## src/rtl/fifo_ctrl.sv

```systemverilog
// Write/read engine of the 8-entry FIFO: owns storage, pointers, occupancy and the state code.
// One-cycle registered response; no backpressure, overflow/underflow reported as error states.
module fifo_ctrl #(
    parameter int DATA_WIDTH = 32
) (
    input  logic                  clk,
    input  logic                  reset_n,
    input  logic                  wr_en,
    input  logic                  rd_en,
    input  logic [DATA_WIDTH-1:0] din,
    output logic [DATA_WIDTH-1:0] dout,
    output logic [2:0]            state,
    output logic [3:0]            data_count
);

    typedef enum logic [2:0] {
        IDLE     = 3'b000,
        WRITE    = 3'b001,
        READ     = 3'b010,
        WR_ERROR = 3'b011,
        RD_ERROR = 3'b100
    } state_e;

    state_e                state_q,  state_d;
    logic [3:0]            count_q,  count_d;
    logic [2:0]            wr_ptr_q, wr_ptr_d;
    logic [2:0]            rd_ptr_q, rd_ptr_d;
    logic [DATA_WIDTH-1:0] dout_q,   dout_d;
    logic [DATA_WIDTH-1:0] mem_q [8];

    logic full, empty, do_wr, do_rd;

    assign full  = (count_q == 4'd8);
    assign empty = (count_q == 4'd0);
    assign do_wr = wr_en && !rd_en && !full;
    assign do_rd = rd_en && !wr_en && !empty;

    // Simultaneous or absent requests are a no-op; only a lone request acts.
    always_comb begin
        state_d  = IDLE;
        count_d  = count_q;
        wr_ptr_d = wr_ptr_q;
        rd_ptr_d = rd_ptr_q;
        dout_d   = dout_q;
        if (wr_en && !rd_en) begin
            if (full) begin
                state_d = WR_ERROR;
            end else begin
                state_d  = WRITE;
                wr_ptr_d = wr_ptr_q + 3'd1;
                count_d  = count_q + 4'd1;
            end
        end else if (rd_en && !wr_en) begin
            if (empty) begin
                state_d = RD_ERROR;
            end else begin
                state_d  = READ;
                dout_d   = mem_q[rd_ptr_q];
                rd_ptr_d = rd_ptr_q + 3'd1;
                count_d  = count_q - 4'd1;
            end
        end
    end

    always_ff @(posedge clk or negedge reset_n) begin
        if (!reset_n) begin
            state_q  <= IDLE;
            count_q  <= 4'd0;
            wr_ptr_q <= 3'd0;
            rd_ptr_q <= 3'd0;
            dout_q   <= '0;
        end else begin
            state_q  <= state_d;
            count_q  <= count_d;
            wr_ptr_q <= wr_ptr_d;
            rd_ptr_q <= rd_ptr_d;
            dout_q   <= dout_d;
        end
    end

    // Storage is deliberately left out of reset; occupancy alone defines validity.
    always_ff @(posedge clk) begin
        if (do_wr) begin
            mem_q[wr_ptr_q] <= din;
        end
    end

    assign dout       = dout_q;
    assign state      = state_q;
    assign data_count = count_q;

endmodule

```

## config.mk

```make
export PLATFORM = asap7
export DESIGN_NAME = fifo_ctrl
export DESIGN_NICKNAME = d
export VERILOG_FILES = /design/src/rtl/fifo_ctrl.sv
export SDC_FILE = /design/constraint.sdc
export NUM_CORES = 1
export LEC_CHECK = 0
export BUFFER_PORTS_ARGS = -buffer_cell BUFx4_ASAP7_75t_R
export CAP_MARGIN = 10
export CELL_PAD_IN_SITES_DETAIL_PLACEMENT = 1
export CELL_PAD_IN_SITES_GLOBAL_PLACEMENT = 2
export CORE_ASPECT_RATIO = 0.5
export CORE_MARGIN = 0.5
export CORE_UTILIZATION = 35
export CORNER = TC
export CTS_BUF_LIST = BUFx8_ASAP7_75t_R
export CTS_CLUSTER_DIAMETER = 25
export DETAILED_ROUTE_END_ITERATION = 10
export PLACE_DENSITY = 0.79
export RECOVER_POWER = 25
export SYNTH_ARGS = -nofsm -noshare
export SYNTH_HDL_FRONTEND = slang
export SYNTH_SLANG_ARGS = --single-unit
```

## constraint.sdc

```tcl
# times in ps, capacitances in fF
create_clock -name clk -period 300 [get_ports clk]
set_input_delay 0 -clock clk [delete_from_list [all_inputs] [get_ports clk]]
set_output_delay 0 -clock clk [all_outputs]
set_load 10 [all_outputs]
```

==> impl_metrics.csv, run 1 <==
group,metric,value,unit
timing,min_period_over_period,101,%
cells_and_area,final_cell_mix,"INVx1 (316), DFFHQNx1 (256), AO21x1 (154)",
pwr,p_per_area,28600,nW/um^2
timing,rsz0062_at_grt,"yes",
place,hpwl,3.34,mm
floorplanning,fp.dieArea,676,sq um
floorplanning,die_height,18.6,um
run,cap_violations,0,
place,postPlaceCellArea,228,sq um
worst_setup_path,r2r-start,"data_count[1]",
cts,cts-htree-levels,2,
worst_setup_path,cp-end-kind,"flip-flop",
cells_and_area,diodes,0,
worst_setup_path,crit_path_top_delay_cell,"DFFASRHQNx1",
grt,grt_pass1_vias,14900,
place,gp_congestion,0.534,
cells_and_area,design_area,243,sq um
run_status,outcome,"complete, but fails checks",
grt,grt-ovfl-total,0,
timing,final.min_clock_period,304,ps
cells_and_area,fin_util,39.3,%
cts,clkLatencyLatePin,84,ps
drt,post_drt_wl_per_cell,2.73,um
timing,final.setup.tns,-34.8,ps
hold_path,min_path_type,"in2reg",
worst_setup_path,crit_chain,"AND3x1, AO211x2, BUFx24, OR5x1, OA21x2",
grt,use_m4,1.98,%
floorplanning,die_x,36.3,um
timing,maxSlewViolCount,0,
grt,use_m2,26.0,%
grt,grt_max_degree,114,
hold_path,hold_path.startpoint,"wr_en",
worst_setup_path,cp_slowest_stage_delay,74,ps
worst_setup_path,start_kind,"flip-flop",
timing,fmax,3.29,GHz
worst_setup_path,startpoint,"data_count[1]",
cells_and_area,fin_nets,1909,
cts,cts_root_buf,"BUFx8",
grt,m3_usage,19.2,%
grt,globalRoute.busiestLayer,"M2",
cells_and_area,area_growth,11.4,%
timing,tightestPinTransition,250,ps
cts,cts_sinks,301,
timing,fin_ws,-4.09,ps
timing,hold_viol_final,0,
pwr,p_total,0.00693,W
worst_setup_path,crit_family,"simple AND/OR/NAND/NOR gates",
drt,dr.pass1.iters,4,
floorplanning,ios,75,
worst_setup_path,critPathBufInv,1,
cts,cts_buffers,36,
cells_and_area,drive_above_1_share,33.4,%
logic_synthesis,netlist_instances,1717,
logic_synthesis,yosysSeqAreaShare,42.1,%
drt,wirelength,5.63,mm
place,dp_slack,2.10,ps
place,port_buffers,74,
logic_synthesis,synth_seq_cells,301,
pwr,ir_drop,9660,uV
worst_setup_path,worst_ep_arrival_time,374,ps
logic_synthesis,async_flop_share,15.0,%
grt,grt_usage,9.95,%
worst_setup_path,critPathKind,"reg2reg",
cts,cts_max_path_buffers,3,
worst_setup_path,cp_max_fo,69,
drt,drtAntennaViolNets,0,
drt,viasPerCell,8.03,
timing,maxSlewHeadroom,21.9,%
drt,vias,16500,
drt,drt_iter0_markers,365,
timing,finalSetupViolCount,19,
worst_setup_path,required,370,ps
logic_synthesis,avgSynthCellArea,0.127,sq um
floorplanning,core,618,sq um
floorplanning,rows,65,
cts,cts_tree,"built",
grt,grt_pass1_wl,8.42,mm
timing,fin_skew,5.93,ps
cells_and_area,mostFrequentLayoutCell,"INVx1",
drt,drc,0,
pwr,leakagePower,200,nW
logic_synthesis,ys_warn_count,1,
logic_synthesis,synth_ff_type,"DFFHQNx1",
logic_synthesis,netlist-cell-type-count,34,
run_status,violations,"setup timing",
floorplanning,initial_core_util,35.2,%
cts,clk_pin_slew,15,ps
logic_synthesis,syn-cell-area,218,sq um
worst reg2reg max path, stage delays in order, from the launching register on:
cell         delay [ps]
DFFASRHQNx1          74
AND3x1               34
AO211x2              40
BUFx24               37
OR5x1                85
OA21x2               22
cell families after synthesis:
family,after synthesis,synth area share (%)
buf+inv,467,12.8
flops,301,42.1
fa+ha+maj,1,0.0937
xor+xnor,6,0.449
compound gates,488,24.1
other cells,1,0.0201
simple gates,453,20.5
cells in the mapped netlist, types with 2 or more instances:
cell type	number	share of area, %
BUFx6f	29	1.9
OR4x1	66	3.1
AO21x1	154	6.2
AND4x1	130	6.1
OR3x1	5	0.20
AOI21x1	3	0.16
OR5x1	64	3.4
NAND2x1	102	4.1
OA21x2	128	6.0
OA31x2	32	3.2
AND2x2	6	0.24
BUFx2	121	4.1
NOR2x1	68	2.7
AND4x2	2	0.11
OR4x2	2	0.11
BUFx3	14	0.56
OA211x2	66	3.5
XNOR2x2	4	0.29
OAI21x1	4	0.21
DFFASRHQNx1	45	7.8
AO21x2	100	4.7
AND3x1	5	0.20
BUFx4f	3	0.16
DFFHQNx1	256	34
INVx1	299	6.0
timing repair:
action | 4_1_cts | 5_1_grt
pin swaps | 0 | 9
gates cloned | 0 | 0
setup endpoints to repair | 5 | 47
hold endpoints to repair | 307 | 0
gates resized for setup | 0 | 3
hold buffers | 76 | 0
setup buffers | 1 | 0
state kept, by name, indices dropped and copies added (netlist names):
signal,cells
data_count,4
dout,32
mem_q,256
rd_ptr_q,3
state,3
wr_ptr_q,3
area by class of cell:
type	instances	area, sq um
fillers	3748	375
well taps	163	4.75
clock buffers	44	7.70
clock inverters	19	0.889
repair buffers	240	24.1
multi-input cells	948	98.3
inverters	300	13.2
flip-flops and latches	301	91.7
tie cells	45	1.97
stage by stage:
stage | hold WS, ps | std cells
after CTS | 0.454 | 2060
after global routing | 1.19 | 2060
final | 1.46 | 2060
after global placement | 33.3 | 1920
after floorplan | -21.2 | 1761
after detailed placement | 33.4 | 1920
report_power, final:
| part | total [W] | internal (W) | switching (W) |
|---|---|---|---|
| registers | 0.00258 | 0.00226 | 0.000326 |
| clock network | 0.000945 | 0.000508 | 0.000438 |
| logic | 0.00340 | 0.00154 | 0.00186 |
layer usage:
metal / wire length [um] / share of wire [%]
M6: 0 / 0
M2: 2510 / 45
M4: 477 / 8.5
M7: 0 / 0
M3: 2550 / 45
M5: 90 / 1.6
final timing paths:
kind | end | slack, ps | cells after the start
max | mem_q[7][23] | -4 | 5
min | state[1] | 1 | 5
max reg2reg | mem_q[7][23] | -4 | 5
min reg2reg | mem_q[5][17] | 53 | 1
max in group asynchronous | dout[17] | 243 | 3
min in group asynchronous | dout[7] | 5 | 3
No activity file was read; power rests on OpenSTA's default activity.
==> inputs of run 2 (changes only) <==
--- a/config.mk
+++ b/config.mk
@@ -11,12 +11,12 @@
 export CELL_PAD_IN_SITES_GLOBAL_PLACEMENT = 2
 export CORE_ASPECT_RATIO = 0.5
 export CORE_MARGIN = 0.5
-export CORE_UTILIZATION = 35
+export CORE_UTILIZATION = 42
 export CORNER = TC
 export CTS_BUF_LIST = BUFx8_ASAP7_75t_R
 export CTS_CLUSTER_DIAMETER = 25
 export DETAILED_ROUTE_END_ITERATION = 10
-export PLACE_DENSITY = 0.79
+export PLACE_DENSITY = 0.9
 export RECOVER_POWER = 25
 export SYNTH_ARGS = -nofsm -noshare
 export SYNTH_HDL_FRONTEND = slang
==> impl_metrics.csv, run 2 (synthesized netlist as in run 1, its figures left out) <==
group,metric,value,unit
place,dp_cells,1904,
cts,cts-htree-levels,2,
pwr,leakagePower,201,nW
worst_setup_path,required,370,ps
run_status,violations,"setup timing",
drt,dr.pass1.iters,4,
drt,viasPerCell,8.17,
grt,grt_max_degree,259,
timing,maxSlewViolCount,0,
run_status,outcome,"complete, but fails checks",
cts,cts_max_path_buffers,3,
drt,vias,16800,
drt,drt_iter0_markers,402,
grt,grt-ovfl-total,0,
timing,final.min_clock_period,305,ps
floorplanning,die_x,33.2,um
floorplanning,ios,75,
timing,finalSetupViolCount,13,
floorplanning,initial_core_util,42.5,%
timing,final.setup.tns,-36.3,ps
worst_setup_path,critPathKind,"reg2reg",
place,gp_congestion,0.552,
cells_and_area,largest-register,"mem_q",
cells_and_area,area_growth,11.9,%
timing,fin_skew,5.29,ps
timing,rsz0062_at_grt,"yes",
pwr,ir_drop,8210,uV
drt,wirelength,5.57,mm
worst_setup_path,endpoint,"mem_q[7][23]",
timing,tightestPinTransition,257,ps
grt,grt_usage,11.3,%
worst_setup_path,r2r-start,"data_count[1]",
cells_and_area,final_cell_mix,"INVx1 (305), DFFHQNx1 (256), AO21x1 (154)",
cts,cts_tree,"built",
timing,fmax,3.28,GHz
floorplanning,rows,59,
worst_setup_path,r2r-end,"mem_q[7][23]",
cells_and_area,mostFrequentLayoutCell,"INVx1",
cells_and_area,fillCellCount,3327,
cts,clk_pin_slew,20,ps
run,cap_violations,0,
pwr,p_per_area,28900,nW/um^2
timing,maxSlewHeadroom,19.6,%
place,dp_slack,-1.95,ps
cells_and_area,largest_reg_flops,256,
worst_setup_path,reg2reg_depth,6,
cells_and_area,diodes,0,
floorplanning,core,512,sq um
grt,grt_pass1_wl,8.22,mm
cells_and_area,finalNonFillerCells,2053,
timing,min_period_over_period,102,%
drt,drc,0,
cells_and_area,fin_util,47.6,%
worst_setup_path,cp_max_fo,66,
timing,hold_viol_final,0,
timing,whs,4.08,ps
floorplanning,die_height,17.1,um
drt,drtAntennaViolNets,0,
cts,clkLatencyLatePin,82,ps
cts,cts_root_buf,"BUFx8",
cells_and_area,drive_above_1_share,34.1,%
worst_setup_path,cp-end-kind,"flip-flop",
drt,post_drt_wl_per_cell,2.71,um
place,hpwl,3.29,mm
place,port_buffers,74,
grt,grt_pass1_vias,14900,
timing,fin_ws,-4.96,ps
worst_setup_path,startpoint,"data_count[1]",
floorplanning,fp.dieArea,568,sq um
worst_setup_path,worst_ep_arrival_time,375,ps
hold_path,min_path_type,"in2reg",
cts,cts_sinks,301,
cells_and_area,fin_nets,1916,
worst_setup_path,start_kind,"flip-flop",
cts,cts_buffers,35,
worst_setup_path,reg2reg_slack,-5,ps
run 2: cell count changes in the layout (fill, tap and decap cells not counted), sizes merged:
cell	change
INV	-8
BUF	+16
run 2: report_power, final:
group	internal (W)	switching, W
Sequential	0.00226	0.000329
Combinational	0.00155	0.00187
Clock	0.000593	0.000444
Total	0.00440	0.00264
run 2: metal layers:
metal / track usage [%] / vias to the layer above / wire (um)
M5: 1.78 / 0 / 108
M1: - / 6173 / -
M4: 1.95 / 125 / 591
M6: 0 / 0 / 0
M7: 0 / - / 0
M3: 21.4 / 1051 / 2550
M2: 29.9 / 9427 / 2320
run 2: how the worst min path moves through the flow:
stage               startpoint            end  slack [ps]  depth (start not counted)
floorplan              reset_n  data_count[0]         -21                          0
global placement       reset_n       dout[24]          28                          1
detailed placement     reset_n       dout[24]          27                          1
CTS                    din[21]   mem_q[0][21]         0.5                          5
global route           din[28]   mem_q[0][28]           2                          5
finish                 din[28]   mem_q[0][28]           4                          5
run 2: what timing repair did:
item                                   in CTS  in global routing
hold buffers                               80                  0
setup buffers                               1                  1
setup endpoints to repair                   5                141
endpoints found under the hold margin     307                  0
gates cloned                                0                  3
run 2: through the flow:
stage                     cell area (sq um)  power (W)
after CTS                               243    0.00698
after floorplan                         220    0.00542
after detailed placement                227    0.00595
after global routing                    244    0.00726
final                                   244    0.00704
after global placement                  227    0.00592
run 2: final cells by class:
type / count / area [sq um] / share of cell area (%)
timing repair buffer: 248 / 24.5 / 10.1
tap: 148 / 4.32 / 1.77
clock buffer: 52 / 9.10 / 3.74
clock inverter: 11 / 0.612 / 0.251
multi-input combinational: 948 / 98.2 / 40.3
inverter: 300 / 13.2 / 5.40
tie: 45 / 1.97 / 0.808
sequential: 301 / 91.7 / 37.7
run 2: worst max-delay path, stage by stage (launching register included):
cell,delay (ps)
DFFASRHQNx1,60
BUFx3,25
AND3x1,26
AO211x2,50
BUFx12f,35
OR5x1,42
OA21x2,22
==> inputs of run 3 (changes only) <==
--- a/config.mk
+++ b/config.mk
@@ -13,7 +13,7 @@
 export CORE_MARGIN = 0.5
 export CORE_UTILIZATION = 42
 export CORNER = TC
-export CTS_BUF_LIST = BUFx8_ASAP7_75t_R
+export CTS_BUF_LIST = BUFx2_ASAP7_75t_R
 export CTS_CLUSTER_DIAMETER = 25
 export DETAILED_ROUTE_END_ITERATION = 10
 export PLACE_DENSITY = 0.9
==> impl_metrics.csv, run 3 (synthesized netlist as in run 1, its figures left out) <==
group,metric,value,unit
grt,grt_usage,11.4,%
cells_and_area,final_cell_mix,"INVx1 (299), DFFHQNx1 (256), BUFx2 (225)",
drt,vias,17100,
pwr,leakagePower,201,nW
timing,min_period_over_period,105,%
pwr,p_total,0.00670,W
grt,grt_pass1_vias,15400,
drt,wirelength,5.60,mm
timing,tightestPinTransition,274,ps
run_status,violations,"setup timing",
drt,dr.pass1.iters,5,
cts,cts_root_buf,"BUFx2",
cts,cts_tree,"built",
cells_and_area,diodes,0,
timing,hold_viol_final,0,
floorplanning,fp.dieArea,568,sq um
cts,cts-htree-levels,2,
timing,fin_ws,-15.1,ps
timing,fmax,3.17,GHz
timing,maxSlewHeadroom,14.5,%
pwr,ir_drop,7810,uV
worst_setup_path,cp-end-kind,"flip-flop",
cts,cts_buffers,49,
grt,grt_max_degree,259,
drt,drt_iter0_markers,421,
cells_and_area,area_growth,13.0,%
place,hpwl,3.29,mm
worst_setup_path,cp_max_fo,41,
pwr,p_per_area,27200,nW/um^2
floorplanning,die_x,33.2,um
floorplanning,ios,75,
timing,final.setup.tns,-355,ps
cts,cts_max_path_buffers,3,
floorplanning,initial_core_util,42.5,%
worst_setup_path,critPathKind,"reg2reg",
cells_and_area,fin_nets,2007,
run,cap_violations,0,
timing,finalSetupViolCount,83,
drt,drc,0,
hold_path,min_path_type,"in2reg",
timing,final.min_clock_period,315,ps
cts,clkLatencyLatePin,104,ps
drt,drtAntennaViolNets,0,
cells_and_area,largest_reg_flops,256,
floorplanning,rows,59,
grt,grt_pass1_wl,8.38,mm
floorplanning,die_height,17.1,um
cells_and_area,finalNonFillerCells,2151,
worst_setup_path,worst_ep_arrival_time,400,ps
place,dp_slack,-1.95,ps
place,port_buffers,74,
place,gp_congestion,0.552,
timing,maxSlewViolCount,0,
cells_and_area,largest-register,"mem_q",
timing,rsz0062_at_grt,"yes",
cts,clk_pin_slew,29,ps
worst_setup_path,start_kind,"flip-flop",
cts,cts_sinks,301,
floorplanning,core,512,sq um
place,dp_cells,1904,
run_status,outcome,"complete, but fails checks",
timing,whs,11.4,ps
grt,grt-ovfl-total,0,
drt,viasPerCell,7.97,
drt,post_drt_wl_per_cell,2.60,um
cells_and_area,drive_above_1_share,37.7,%
cells_and_area,mostFrequentLayoutCell,"INVx1",
timing,fin_skew,11.8,ps
worst_setup_path,required,385,ps
[run 3: final timing paths]
check | from | slack, ps | endpoint | cells past startpoint
setup / recovery | data_count[1] | -15 | mem_q[3][15] | 6
hold / removal | din[30] | 11 | mem_q[0][30] | 7
setup reg to reg | data_count[1] | -15 | mem_q[3][15] | 6
hold reg to reg | mem_q[5][17] | 53 | mem_q[5][17] | 1
max in group asynchronous | reset_n | 167 | dout[11] | 8
min in group asynchronous | reset_n | 57 | dout[24] | 8
[run 3: worst max-delay path, cell delays in order, from the launching register on]
cell	delay, ps
DFFASRHQNx1	65
BUFx3	25
AND3x1	25
AO211x2	49
BUFx10	40
OR5x1	42
OA21x2	22
[run 3: metrics by stage]
step / util (%) / instance area, sq um
CTS: 47.8 / 245
finish: 48.1 / 246
detailed placement: 44.3 / 227
global placement: 44.3 / 227
floorplan: - / 220
global route: 48.1 / 246
[run 3: what timing repair did]
item | 4_1_cts | 5_1_grt
pin swaps | 1 | 2
endpoints found under the hold margin | 323 | 1
hold buffers | 154 | 1
gates cloned | 0 | 2
setup buffers | 2 | 3
endpoints found under the setup margin | 28 | 172
[run 3: power breakdown]
part / total (W) / internal [W] / switching (W)
Combinational: 0.00344 / 0.00157 / 0.00187
Clock: 0.000687 / 0.000243 / 0.000444
Sequential: 0.00257 / 0.00224 / 0.000329
[run 3: final cells by class]
class	instances	area, sq um
Clock buffer	71	5.18
Clock inverter	13	0.758
Fill cell	3459	266
Inverter	300	13.2
Multi-Input combinational cell	948	98.3
Sequential cell	301	91.7
Tap cell	148	4.32
Tie cell	45	1.97
Timing Repair Buffer	325	30.7
[run 3: metal layers]
layer  track usage [%]  routed length (um)
M2                30.1                2330
M3                22.0                2590
M4                2.09                 586
M5                1.54                  95
M6                   0                   0
M7                   0                   0
